### src/rtl/complex_vector_addsub.sv
// Complex fixed-point add/subtract engine with run control, pipelined datapath and accumulate mode.
// Define CVADD_SAT_EN for saturating arithmetic; otherwise components wrap modulo 2^W.
module complex_vector_addsub #(
  parameter int unsigned W      = 32,
  parameter int unsigned STAGES = 2,
  parameter int unsigned LEN_W  = 8
) (
  input  logic              clk,
  input  logic              rst,
  input  logic              start,
  input  logic [LEN_W-1:0]  len,
  input  logic              mode,
  input  logic              op,
  input  logic              in_valid,
  output logic              in_ready,
  input  logic [2*W-1:0]    a,
  input  logic [2*W-1:0]    b,
  output logic              out_valid,
  output logic [2*W-1:0]    result,
  output logic [2*W-1:0]    held,
  input  logic              hold_clr,
  output logic              busy,
  output logic              done
);

  localparam int unsigned LAST = STAGES - 1;
  localparam int unsigned DW   = 2 * W;

  typedef enum logic [1:0] {S_IDLE, S_RUN, S_DRAIN, S_DONE} state_t;

  // One component add/sub; subtraction folds into the adder as x + ~y + 1.
  function automatic logic [W-1:0] f_addsub(input logic [W-1:0] x, input logic [W-1:0] y,
                                            input logic sub);
    logic [W-1:0] y_eff;
    logic [W-1:0] sum;
    y_eff = sub ? ~y : y;
    sum   = x + y_eff + W'(sub);
`ifdef CVADD_SAT_EN
    if ((x[W-1] == y_eff[W-1]) && (sum[W-1] != x[W-1]))
      sum = x[W-1] ? {1'b1, {(W-1){1'b0}}} : {1'b0, {(W-1){1'b1}}};
`endif
    return sum;
  endfunction

  function automatic logic [DW-1:0] f_cplx(input logic [DW-1:0] x, input logic [DW-1:0] y,
                                           input logic sub);
    return {f_addsub(x[DW-1:W], y[DW-1:W], sub), f_addsub(x[W-1:0], y[W-1:0], sub)};
  endfunction

  state_t             r_state;
  logic [LEN_W-1:0]   r_len;
  logic [LEN_W-1:0]   r_in_cnt;
  logic               r_mode;
  logic               r_in_ready;
  logic               r_busy;
  logic               r_done;
  logic [STAGES-1:0]  r_pv;
  logic [STAGES-1:0]  r_plast;
  logic [DW-1:0]      r_pd [STAGES];
  logic [DW-1:0]      r_acc;
  logic               r_acc_v;
  logic [DW-1:0]      r_held;

  logic               w_accept;
  logic               w_is_last;
  logic               w_enter_last;
  logic               w_fin;

  assign w_accept  = in_valid & r_in_ready;
  assign w_is_last = (r_in_cnt == r_len - LEN_W'(1));

  // Final element is about to enter the last pipeline stage on this edge.
  generate
    if (STAGES == 1) begin : g_one
      assign w_enter_last = w_accept & w_is_last;
    end else begin : g_multi
      assign w_enter_last = r_plast[STAGES-2];
    end
  endgenerate

  // The edge that makes the final out_valid visible.
  assign w_fin = r_mode ? r_plast[LAST] : w_enter_last;

  always_ff @(posedge clk or posedge rst) begin : p_fsm
    if (rst) begin
      r_state    <= S_IDLE;
      r_len      <= '0;
      r_mode     <= 1'b0;
      r_in_cnt   <= '0;
      r_in_ready <= 1'b0;
      r_busy     <= 1'b0;
      r_done     <= 1'b0;
    end else begin
      r_done <= 1'b0;
      unique case (r_state)
        S_IDLE: begin
          if (start) begin
            r_len    <= len;
            r_mode   <= mode;
            r_in_cnt <= '0;
            if (len == '0) begin
              r_state <= S_DONE;
              r_done  <= 1'b1;
            end else begin
              r_state    <= S_RUN;
              r_in_ready <= 1'b1;
              r_busy     <= 1'b1;
            end
          end
        end
        S_RUN: begin
          if (w_accept) begin
            r_in_cnt <= r_in_cnt + LEN_W'(1);
            if (w_is_last) begin
              r_in_ready <= 1'b0;
              if (w_fin) begin
                r_state <= S_DONE;
                r_done  <= 1'b1;
                r_busy  <= 1'b0;
              end else begin
                r_state <= S_DRAIN;
              end
            end
          end
        end
        S_DRAIN: begin
          if (w_fin) begin
            r_state <= S_DONE;
            r_done  <= 1'b1;
            r_busy  <= 1'b0;
          end
        end
        S_DONE:  r_state <= S_IDLE;
        default: r_state <= S_IDLE;
      endcase
    end
  end

  // Add/sub pipeline: the first register captures the accepted element's result.
  always_ff @(posedge clk or posedge rst) begin : p_pipe
    if (rst) begin
      r_pv    <= '0;
      r_plast <= '0;
      for (int unsigned k = 0; k < STAGES; k++) r_pd[k] <= '0;
    end else begin
      r_pv[0]    <= w_accept;
      r_plast[0] <= w_accept & w_is_last;
      r_pd[0]    <= f_cplx(a, b, op);
      for (int unsigned k = 1; k < STAGES; k++) begin
        r_pv[k]    <= r_pv[k-1];
        r_plast[k] <= r_plast[k-1];
        r_pd[k]    <= r_pd[k-1];
      end
    end
  end

  always_ff @(posedge clk or posedge rst) begin : p_acc
    if (rst) begin
      r_acc   <= '0;
      r_acc_v <= 1'b0;
    end else begin
      r_acc_v <= r_mode & r_plast[LAST];
      if ((r_state == S_IDLE) && start)
        r_acc <= '0;
      else if (r_mode && r_pv[LAST])
        r_acc <= f_cplx(r_acc, r_pd[LAST], 1'b0);
    end
  end

  // A load of a presented result takes priority over the clear request.
  always_ff @(posedge clk or posedge rst) begin : p_held
    if (rst)
      r_held <= '0;
    else if (out_valid)
      r_held <= result;
    else if (hold_clr)
      r_held <= '0;
  end

  assign out_valid = r_mode ? r_acc_v : r_pv[LAST];
  assign result    = r_mode ? r_acc : r_pd[LAST];
  assign held      = r_held;
  assign in_ready  = r_in_ready;
  assign busy      = r_busy;
  assign done      = r_done;

endmodule

### config.mk
export PLATFORM = ihp-sg13g2
export DESIGN_NAME = complex_vector_addsub
export DESIGN_NICKNAME = d
export VERILOG_FILES = /design/src/rtl/complex_vector_addsub.sv
export SDC_FILE = /design/constraint.sdc
export NUM_CORES = 1
export LEC_CHECK = 0
export ABC_AREA = 1
export BUFFER_PORTS_ARGS = -buffer_cell sg13g2_buf_4
export CAP_MARGIN = 20
export CORE_ASPECT_RATIO = 1.1
export CORE_UTILIZATION = 46
export CTS_CLUSTER_DIAMETER = 120
export DETAILED_ROUTE_END_ITERATION = 12
export GPL_ROUTABILITY_DRIVEN = 0
export HOLD_SLACK_MARGIN = 0.12
export PLACE_DENSITY = 0.7
export SLEW_MARGIN = 20
export SYNTH_ARGS = -nofsm -noshare
export SYNTH_HDL_FRONTEND = slang
export SYNTH_SLANG_ARGS = --single-unit
### constraint.sdc
create_clock -name clk -period 5.2 [get_ports clk]
set_input_delay 0.52 -clock clk [delete_from_list [all_inputs] [get_ports clk]]
set_output_delay 0.52 -clock clk [all_outputs]
set_load 0.1 [all_outputs]
==> results.tsv, run 1 <==
stage	metric	value	unit
sta	drv_fanout	0	
clocking	clock_latency	0.32	ns
global_route	grt_pass1_vias	13970	
synthesis	yosysTopAreaCell	dfrbpq_1	
floorplanning	io_pins	275	
worst_setup_path	crit_end	r_pd[124]	
clocking	h-tree-depth	3	
cells_and_area	layout-drive-gt1-share	17.0	%
power_and_ir_drop	power	5.99	mW
floorplanning	dieArea	0.0837	mm²
floorplanning	core_area	0.0640	mm²
routing	vias	14171	
synthesis	ys_seq_area_share	46.6	%
synthesis	synth_cell_types	37	
global_route	use_metal3	14.0	%
worst_setup_path	critical_path_required	5.39	ns
synthesis	synthCells	2174	
global_route	metal4_usage	0.353	%
hold_path	hold_class	reg -> reg	
synthesis	synthesis.nets	2317	
global_route	grt_max_degree	9	
sta	finalHoldViolCount	0	
synthesis	synth_compound_area_share	9.90	%
clocking	cts_resized	0	
worst_setup_path	r2r-start	r_acc[32]	
routing	vias_per_cell	5.57	
worst_setup_path	r2r_cells	32	
global_route	antenna_found_initial	0	
clocking	cts_setup_buffers	0	
sta	hold_slack	0.185	ns
routing	wl_metal4	2.09	mm
global_route	busiest_layer	Metal2	
floorplanning	die_h	302	µm
clocking	numCtsBuffers	45	
worst_setup_path	critPathMaxStageDelay	0.24	ns
synthesis	synth_comb_area_leader	simple AND/OR/NAND/NOR gates	
clocking	cts_tree	built	
sta	fin_tns_setup	0	ns
global_route	grt.overflow.total	0	
cells_and_area	fin_nets	2684	
cells_and_area	stdcell_area	0.0360	mm²
floorplanning	row_count	70	
clocking	cts.clk_slew.worst_paths	0.02	ns
sta	setup_violations	0	
sta	worstMarginPinSlew	0.337	ns
synthesis	ys_ff_latch	283	
routing	remaining_drc_errors	0	
worst_setup_path	path_class	in -> reg	
synthesis	synthSimpleGateAreaFrac	26.5	%
worst_setup_path	arrival	3.60	ns
sta	slew_violations	0	
synthesis	yosysTopAreaCellShare	46.6	%
place	port_buffers	274	
cells_and_area	area_growth	21.0	%
hold_path	worstHoldStart	r_pd[81]	
routing	wl	59.9	mm
global_route	grt_usage	9.34	%
routing	first_pass_iters	5	
place	hpwlAfterDp	49.3	mm
synthesis	yosysWarnings	1	
power_and_ir_drop	ir_worst_vdd	28200	µV
sta	finalCriticalPeriod	3.41	ns
worst_setup_path	rrSetupSlack	2.08	ns
floorplanning	nWellTaps	0	
routing	drt_iter0_markers	784	
routing	antenna_left	0	
sta	fin_crit_sh	65.6	%
worst_setup_path	slowest_stage	buf_1	
place	placed_cell_area	0.0339	mm²
cells_and_area	diodes	0	
worst_setup_path	crit_start	op	
synthesis	syn-cell-area	0.0298	mm²
sta	relSlewSlack	86.5	%
clocking	clock_sinks	283	
floorplanning	initial_core_util	46.5	%
synthesis	avgSynthCellArea	13.7	µm²
routing	wl_metal2	32.8	mm
worst_setup_path	reg2reg_to	r_acc[62]	
sta	fmax	293	MHz
power_and_ir_drop	p_leak	1990	nW
worst_setup_path	critPathLaunchType	primary input	
global_route	grt_pass1_wl	92.5	mm
worst_setup_path	cpMostUsedCell	nand2_2	
power_and_ir_drop	power_density	166	mW/mm²
clocking	root_buffer	buf_8	
routing	wl_metal3	25.0	mm
synthesis	synth_area_leaders	dfrbpq_1 47%, nand2_1 11%, inv_1 6.7%	
routing	routedWlPerCell	23.5	µm
worst_setup_path	critPathCaptureType	flip-flop	
synthesis	synthXorXnorAreaFrac	6.44	%
hold_path	min_path_cells	0	
worst_setup_path	cp_max_fo	8	
synthesis	synth_mux_area_share	1.29	%
flow_run	cap_violations	0	
sta	rsz0062_at_grt	no	
clocking	clockBufferDepth	3	
sta	finClkSkew	0.0143	ns
global_route	metal2_usage	24.1	%
clocking	cts_hold_buf	0	
floorplanning	die_w	277	µm
status	status	finished clean	
==> logic make-up (layout without fill, tap and decap cells) <==
| logic type | count (synthesis) | after routing |
|---|---|---|
| mux | 21 | 21 |
| xor+xnor | 132 | 132 |
| flops | 283 | 283 |
| buf+inv | 452 | 822 |
| compound gates | 318 | 318 |
| simple gates | 968 | 968 |
==> layout make-up <==
class	instances	area [µm²]
sequential	283	13900
timing repair buffer	381	4750
clock buffer	50	2070
inverter	391	2190
fill	3512	28000
multi-input combinational	1439	13100
==> cells in the mapped netlist <==
cell,number
inv_1,368
mux2_1,20
a21oi_2,2
a221oi_1,5
inv_2,20
a21oi_1,100
nand3_1,97
nor4_1,1
inv_4,2
nor2_1,200
nand3b_1,31
dfrbpq_1,283
buf_16,1
nand2b_2,7
nand2_2,65
and2_1,15
mux2_2,1
a22oi_1,4
nor2b_2,1
nand2b_1,21
or2_1,1
nor3_1,12
buf_8,4
nand4_1,3
buf_4,2
buf_1,50
xor2_1,77
nor2_2,5
inv_8,1
nor2b_1,52
buf_2,4
nand2_1,454
o21ai_1,203
a21o_1,4
or2_2,1
xnor2_1,55
and2_2,2
==> routing by layer <==
metal	vias up	part of all wire, %
Metal1	7643	-
Metal2	6213	55
Metal3	315	42
Metal4	0	3.5
Metal5	-	0
==> sequential cells by signal, indices dropped and copies added (netlist names) <==
name,count
r_plast,2
held,64
done,1
r_len,8
r_pd,128
r_in_cnt,8
in_ready,1
r_pv,2
busy,1
r_acc,64
r_mode,1
r_acc_v,1
r_state,2
==> worst min-delay path by stage <==
stage / to / slack, ns
floorplan: r_pd[0] / 0.18
global placement: r_pd[11] / 0.18
detailed placement: r_pd[16] / 0.18
CTS: r_pd[1] / 0.18
global route: r_pd[1] / 0.19
finish: r_pd[17] / 0.18
==> cells in the final DEF (no fill, tap or decap), types with 52 or more instances in the layout <==
| cell | Yosys | routed |
|---|---|---|
| buf_1 | 50 | 107 |
| nand2_1 | 454 | 454 |
| buf_4 | 2 | 274 |
| xor2_1 | 77 | 77 |
| dfrbpq_1 | 283 | 283 |
| nand2_2 | 65 | 65 |
| a21oi_1 | 100 | 100 |
| nor2b_1 | 52 | 52 |
| nand3_1 | 97 | 97 |
| inv_1 | 368 | 367 |
| nor2_1 | 200 | 200 |
| o21ai_1 | 203 | 203 |
| xnor2_1 | 55 | 55 |
==> stage by stage <==
| stage | util [%] | std cells | setup slack, ns |
|---|---|---|---|
| after floorplan | - | 2174 | 2.06 |
| after global placement | 53.0 | 2494 | 1.54 |
| after detailed placement | 53.0 | 2494 | 1.42 |
| after CTS | 56.3 | 2544 | 1.77 |
| after global routing | 56.3 | 2544 | 1.39 |
| final | 56.3 | 2544 | 1.79 |
==> where the power goes <==
| group | switching, mW | internal (mW) |
|---|---|---|
| logic | 0.479 | 0.337 |
| registers | 0.0622 | 3.20 |
| clock network | 0.641 | 1.27 |
| total | 1.18 | 4.81 |
==> critical path, delay by kind of cell <==
family	cells	cell delay (ns)
buf+inv	2	0.36
simple gates	26	1.95
xor+xnor	2	0.28
compound gates	4	0.47
No activity file was read; power rests on OpenSTA's default activity.
==> run 2, diff against run 1 <==
--- a/config.mk
+++ b/config.mk
@@ -14,7 +14,7 @@
 export DETAILED_ROUTE_END_ITERATION = 12
 export GPL_ROUTABILITY_DRIVEN = 0
 export HOLD_SLACK_MARGIN = 0.12
-export PLACE_DENSITY = 0.7
+export PLACE_DENSITY = 0.68
 export SLEW_MARGIN = 20
 export SYNTH_ARGS = -nofsm -noshare
 export SYNTH_HDL_FRONTEND = slang
==> constraint.sdc (replaced) <==
create_clock -name clk -period 3.34 [get_ports clk]
set_input_delay 0.334 -clock clk [delete_from_list [all_inputs] [get_ports clk]]
set_output_delay 0.334 -clock clk [all_outputs]
set_load 0.1 [all_outputs]
==> run 2 against run 1 <==
Worst hold slack got worse by 0.0032 ns. Largest cell class unchanged. Register-to-register slack got worse by 1.8 ns. Power rose by 56%.
==> results.tsv, run 2 (synthesis results as in run 1) <==
stage	metric	value	unit	change
status	status	finished clean		unchanged
sta	fin_crit_sh	91.0	%	
routing	wl_metal2	33.7	mm	was 32.8 mm
clocking	clock_sinks	283		unchanged
global_route	grt_pass1_vias	14148		was 13970
clocking	numCtsBuffers	45		unchanged
floorplanning	row_count	70		unchanged
hold_path	hold_class	in -> reg		was reg -> reg
floorplanning	die_h	302	µm	unchanged
sta	layout_setup_ws	0.301	ns	was 1.79 ns
worst_setup_path	r2r_cells	31		was 32
worst_setup_path	r2r-start	r_pd[32]		was r_acc[32]
power_and_ir_drop	ir_worst_vdd	9610	µV	was 28200 µV
cells_and_area	layout-drive-gt1-share	17.1	%	was 17.0%
global_route	grt_pass1_wl	93.2	mm	was 92.5 mm
sta	relSlewSlack	83.5	%	was 86.5%
worst_setup_path	rrSetupSlack	0.30	ns	was 2.08 ns
sta	finClkSkew	0.0102	ns	was 0.0143 ns
cells_and_area	regMostFlops	r_pd		unchanged
clocking	cts_tree	built		unchanged
global_route	grt_max_degree	9		unchanged
place	hpwlAfterDp	50.0	mm	was 49.3 mm
routing	remaining_drc_errors	0		unchanged
cells_and_area	area_growth	21.7	%	was 21.0%
place	placed_cell_area	0.0340	mm²	was 0.0339 mm²
worst_setup_path	critPathCaptureType	flip-flop		unchanged
place	dp_slack	-0.0348	ns	was 1.42 ns
worst_setup_path	critical_path_required	3.52	ns	was 5.39 ns
routing	antenna_left	0		unchanged
routing	vias_per_cell	5.56		was 5.57
cells_and_area	final_cell_mix	450 x nand2_1, 367 x inv_1, 283 x dfrbpq_1, 275 x buf_4, 203 x o21ai_1		was 454 x nand2_1, 367 x inv_1, 283 x dfrbpq_1, 274 x buf_4, 203 x o21ai_1
worst_setup_path	cpMostUsedCell	nand3_1		was nand2_2
floorplanning	nWellTaps	0		unchanged
routing	wl	60.5	mm	was 59.9 mm
clocking	h-tree-depth	3		unchanged
clocking	clockBufferDepth	3		unchanged
routing	wl_metal4	1.76	mm	was 2.09 mm
worst_setup_path	critPathMaxStageDelay	0.21	ns	was 0.24 ns
worst_setup_path	critPathLaunchType	flip-flop		was primary input
sta	fin_tns_setup	0	ns	unchanged
floorplanning	dieArea	0.0837	mm²	unchanged
sta	finalCriticalPeriod	3.04	ns	
sta	worstMarginPinSlew	0.415	ns	was 0.337 ns
worst_setup_path	crit_start	r_pd[32]		was op
floorplanning	io_pins	275		unchanged
sta	finalHoldViolCount	0		unchanged
worst_setup_path	path_class	reg -> reg		was in -> reg
worst_setup_path	arrival	3.22	ns	was 3.60 ns
cells_and_area	multi_input_area	0.0131	mm²	about the same
hold_path	worstHoldStart	b[0]		was r_pd[81]
cells_and_area	final_common_cell	nand2_1		unchanged
floorplanning	core_area	0.0640	mm²	unchanged
worst_setup_path	crit_end	r_acc[60]		was r_pd[124]
cells_and_area	num-fill-cells	3518		was 3512
flow_run	cap_violations	0		unchanged
floorplanning	die_w	277	µm	unchanged
routing	first_pass_iters	5		unchanged
floorplanning	initial_core_util	46.5	%	unchanged
cells_and_area	regArea	0.0139	mm²	unchanged
routing	vias	14293		was 14171
clocking	clock_latency	0.31	ns	was 0.32 ns
global_route	grt.overflow.total	0		unchanged
worst_setup_path	slowest_stage	dfrbpq_1		was buf_1
place	port_buffers	274		unchanged
sta	slew_violations	0		unchanged
worst_setup_path	reg2reg_to	r_acc[60]		was r_acc[62]
global_route	antenna_found_initial	0		unchanged
sta	setup_violations	0		unchanged
global_route	grt_usage	9.38	%	was 9.34%
clocking	root_buffer	buf_8		unchanged
power_and_ir_drop	p_leak	1980	nW	was 1990 nW
cells_and_area	stdcell_area	0.0362	mm²	was 0.0360 mm²
clocking	cts.clk_slew.worst_paths	0.03	ns	was 0.02 ns
routing	drt_iter0_markers	685		was 784
sta	fmax	329	MHz	
cells_and_area	largest_register_ffs	128		unchanged
routing	wl_metal3	25.1	mm	was 25.0 mm
cells_and_area	fin_nets	2709		was 2684
cells_and_area	fin_util	56.6	%	was 56.3%
cells_and_area	diodes	0		unchanged
sta	drv_fanout	0		unchanged
worst_setup_path	cp_max_fo	4		was 8
power_and_ir_drop	power_density	259	mW/mm²	was 166 mW/mm²
routing	routedWlPerCell	23.6	µm	was 23.5 µm
==> run 2: cell count changes in the layout (fill, tap and decap cells not counted) <==
cell	previous run	this run
nand2_1	454	450
buf_4	274	275
buf_2	0	3
nand2_2	65	69
buf_1	107	128
==> run 2: layer usage <==
| metal | up-vias | part of all wire [%] | GRT usage, % |
|---|---|---|---|
| Metal1 | 7717 | - | - |
| Metal2 | 6304 | 56 | 24.1 |
| Metal3 | 270 | 41 | 14.3 |
| Metal4 | 2 | 2.9 | 0.192 |
| Metal5 | - | 0.017 | 0 |
==> run 2: worst min path at each step <==
stage / to / slack, ns / depth (start not counted)
floorplan: r_pd[0] / 0.18 / 0
detailed placement: r_pd[13] / 0.18 / 0
finish: r_pd[64] / 0.18 / 2
CTS: r_pd[64] / 0.15 / 2
global placement: r_pd[62] / 0.18 / 0
global route: r_pd[64] / 0.15 / 2
==> run 2: layout make-up <==
cell class                 instances  area share, %
clock buffer                      50           5.72
inverter                         391           6.05
multi-input combinational       1439           36.3
sequential                       283           38.3
timing repair buffer             406           13.7
==> run 2: metrics by stage <==
step	hold slack (ns)	std cells	total power, mW
after floorplan	0.184	2174	6.08
after global placement	0.184	2502	6.34
after detailed placement	0.184	2502	6.39
after CTS	0.153	2552	9.37
after global routing	0.147	2569	9.71
final	0.182	2569	9.36
==> run 2: repair_timing <==
item	4_1_cts	5_1_grt
setup buffers	0	17
setup endpoints to repair	0	8
resized for setup	0	5
hold buffers	0	0
==> run 2: worst max-delay path: cells and delay by family (launching register included) <==
family | cells | cell delay (ns)
flops | 1 | 0.21
buf+inv | 1 | 0.11
compound gates | 2 | 0.24
simple gates | 28 | 2.37
==> run 2: report_power, final <==
group	internal [mW]	total, mW	switching [mW]
logic	0.540	1.30	0.760
registers	4.99	5.08	0.0984
clock network	1.97	2.98	1.01
==> run 3, diff against run 2 <==
==> constraint.sdc (replaced) <==
create_clock -name clk -period 3.7 [get_ports clk]
set_input_delay 0.37 -clock clk [delete_from_list [all_inputs] [get_ports clk]]
set_output_delay 0.37 -clock clk [all_outputs]
set_load 0.1 [all_outputs]
==> run 3 against run 2 <==
Die area did not move. Power fell by 10%. Flip-flop and latch count did not move. Highest routed layer is now Metal4. Final area fell by 0.49%. Cell count fell by 0.93%. Non-clock buffer count fell by 24. Via count fell by 1.3%. Clock skew fell by 0.0026 ns. Utilization fell by 0.28 points. Register-to-register slack improved by 0.25 ns.
==> results.tsv, run 3 (synthesis results as in run 1) <==
stage	metric	value	unit	change
clocking	clock_sinks	283		unchanged
worst_setup_path	r2r-start	r_pd[32]		unchanged
power_and_ir_drop	ir_worst_vdd	7090	µV	was 9610 µV
clocking	root_buffer	buf_8		unchanged
clocking	h-tree-depth	3		unchanged
worst_setup_path	critPathMaxStageDelay	0.21	ns	about the same
global_route	grt.overflow.total	0		unchanged
hold_path	holdPathEnd	r_pd[4]		was r_pd[64]
worst_setup_path	cp_max_fo	4		unchanged
worst_setup_path	critical_path_required	3.89	ns	was 3.52 ns
floorplanning	die_h	302	µm	unchanged
worst_setup_path	critPathLaunchType	flip-flop		unchanged
place	hpwlAfterDp	49.4	mm	was 50.0 mm
cells_and_area	layout-drive-gt1-share	17.1	%	about the same
sta	worstMarginPinSlew	0.419	ns	was 0.415 ns
cells_and_area	regMostFlops	r_pd		unchanged
status	status	finished clean		unchanged
sta	setup_violations	0		unchanged
sta	drv_fanout	0		unchanged
floorplanning	io_pins	275		unchanged
global_route	antenna_found_initial	0		unchanged
sta	fmax	318	MHz	was 329 MHz
sta	finalHoldViolCount	0		unchanged
floorplanning	initial_core_util	46.5	%	unchanged
sta	fin_crit_sh	85.1	%	was 91.0%
sta	relSlewSlack	83.3	%	was 83.5%
routing	remaining_drc_errors	0		unchanged
cells_and_area	stdcell_area	0.0360	mm²	was 0.0362 mm²
clocking	cts_hold_buf	0		unchanged
power_and_ir_drop	p_leak	1980	nW	about the same
worst_setup_path	path_class	reg -> reg		unchanged
clocking	clockBufferDepth	3		unchanged
hold_path	worstHoldStart	r_pd[68]		was b[0]
power_and_ir_drop	power_density	234	mW/mm²	was 259 mW/mm²
hold_path	hold_class	reg -> reg		was in -> reg
floorplanning	nWellTaps	0		unchanged
sta	finClkSkew	0.00762	ns	was 0.0102 ns
worst_setup_path	critPathCaptureType	flip-flop		unchanged
place	dp.cells	2495		was 2502
cells_and_area	final_common_cell	nand2_1		unchanged
cells_and_area	diodes	0		unchanged
cells_and_area	fin_nets	2685		was 2709
worst_setup_path	slowest_stage	dfrbpq_1		unchanged
cells_and_area	fin_util	56.3	%	was 56.6%
place	placed_cell_area	0.0340	mm²	about the same
clocking	cts.clk_slew.worst_paths	0.03	ns	about the same
sta	rsz0062_at_grt	no		
worst_setup_path	cpMostUsedCell	nand3_1		unchanged
worst_setup_path	crit_buf_inv	0		was 1
sta	fin_tns_setup	0	ns	unchanged
floorplanning	core_area	0.0640	mm²	unchanged
clocking	numCtsBuffers	45		unchanged
cells_and_area	final_cell_mix	454 x nand2_1, 367 x inv_1, 283 x dfrbpq_1, 275 x buf_4, 203 x o21ai_1		was 450 x nand2_1, 367 x inv_1, 283 x dfrbpq_1, 275 x buf_4, 203 x o21ai_1
sta	finalCriticalPeriod	3.15	ns	was 3.04 ns
cells_and_area	largest_register_ffs	128		unchanged
routing	vias_per_cell	5.54		was 5.56
hold_path	min_path_cells	0		was 2
flow_run	cap_violations	0		unchanged
routing	wl	59.6	mm	was 60.5 mm
cells_and_area	area_growth	21.1	%	was 21.7%
clocking	cts_resized	0		unchanged
floorplanning	dieArea	0.0837	mm²	unchanged
global_route	grt_usage	9.24	%	was 9.38%
routing	routedWlPerCell	23.4	µm	was 23.6 µm
worst_setup_path	rrSetupSlack	0.55	ns	was 0.30 ns
routing	antenna_left	0		unchanged
global_route	grt_pass1_wl	91.6	mm	was 93.2 mm
worst_setup_path	r2r_cells	32		was 31
worst_setup_path	arrival	3.34	ns	was 3.22 ns
routing	drt_iter0_markers	753		was 685
global_route	grt_pass1_vias	13968		was 14148
worst_setup_path	reg2reg_to	r_acc[62]		was r_acc[60]
routing	vias	14109		was 14293
clocking	clock_latency	0.31	ns	about the same
routing	first_pass_iters	5		unchanged
cells_and_area	num-fill-cells	3563		was 3518
floorplanning	die_w	277	µm	unchanged
floorplanning	row_count	70		unchanged
cells_and_area	stdcell_count	2545		was 2569
clocking	cts_setup_buffers	0		unchanged
clocking	cts_tree	built		unchanged
worst_setup_path	cp_top_family	simple AND/OR/NAND/NOR gates		unchanged
sta	slew_violations	0		unchanged
global_route	grt_max_degree	9		unchanged
place	port_buffers	274		unchanged
==> run 3: per-stage QoR <==
stage	total power [mW]	worst slack [ns]	hold slack (ns)
finish	8.43	0.553	0.187
detailed placement	5.76	0.259	0.184
global placement	5.72	0.313	0.184
global route	8.74	0.173	0.177
floorplan	5.49	0.708	0.184
CTS	8.45	0.576	0.182
==> run 3: power breakdown <==
group / total [mW] / internal [mW] / switching (mW)
Combinational: 1.15 / 0.475 / 0.674
Clock: 2.69 / 1.78 / 0.907
Sequential: 4.59 / 4.50 / 0.0866
Total: 8.43 / 6.76 / 1.67
==> run 3: layer usage <==
| layer | vias to the layer above | share of wire (%) | track usage, % | routed length, µm |
|---|---|---|---|---|
| Metal1 | 7643 | - | - | - |
| Metal2 | 6171 | 55 | 23.8 | 32900 |
| Metal3 | 295 | 41 | 13.9 | 24600 |
| Metal4 | 0 | 3.5 | 0.348 | 2110 |
| Metal5 | - | 0 | 0 | 0 |
==> run 3: worst max-delay path by stage <==
stage	startpoint	end	slack [ns]	cells past startpoint
6_report	r_pd[32]	r_acc[62]	0.55	32
4_1_cts	r_pd[32]	r_acc[62]	0.58	32
3_5_place_dp	op	r_pd[124]	0.26	34
2_1_floorplan	rst	busy	0.71	1
5_1_grt	r_pd[32]	r_acc[62]	0.17	31
3_3_place_gp	op	r_pd[124]	0.31	34
==> run 3: area by class of cell <==
| cell class | instances | area [µm²] | area share (%) |
|---|---|---|---|
| multi-input cells | 1439 | 13100 | 36.4 |
| inverters | 391 | 2190 | 6.08 |
| flip-flops and latches | 283 | 13900 | 38.5 |
| repair buffers | 382 | 4780 | 13.3 |
| clock buffers | 50 | 2070 | 5.75 |
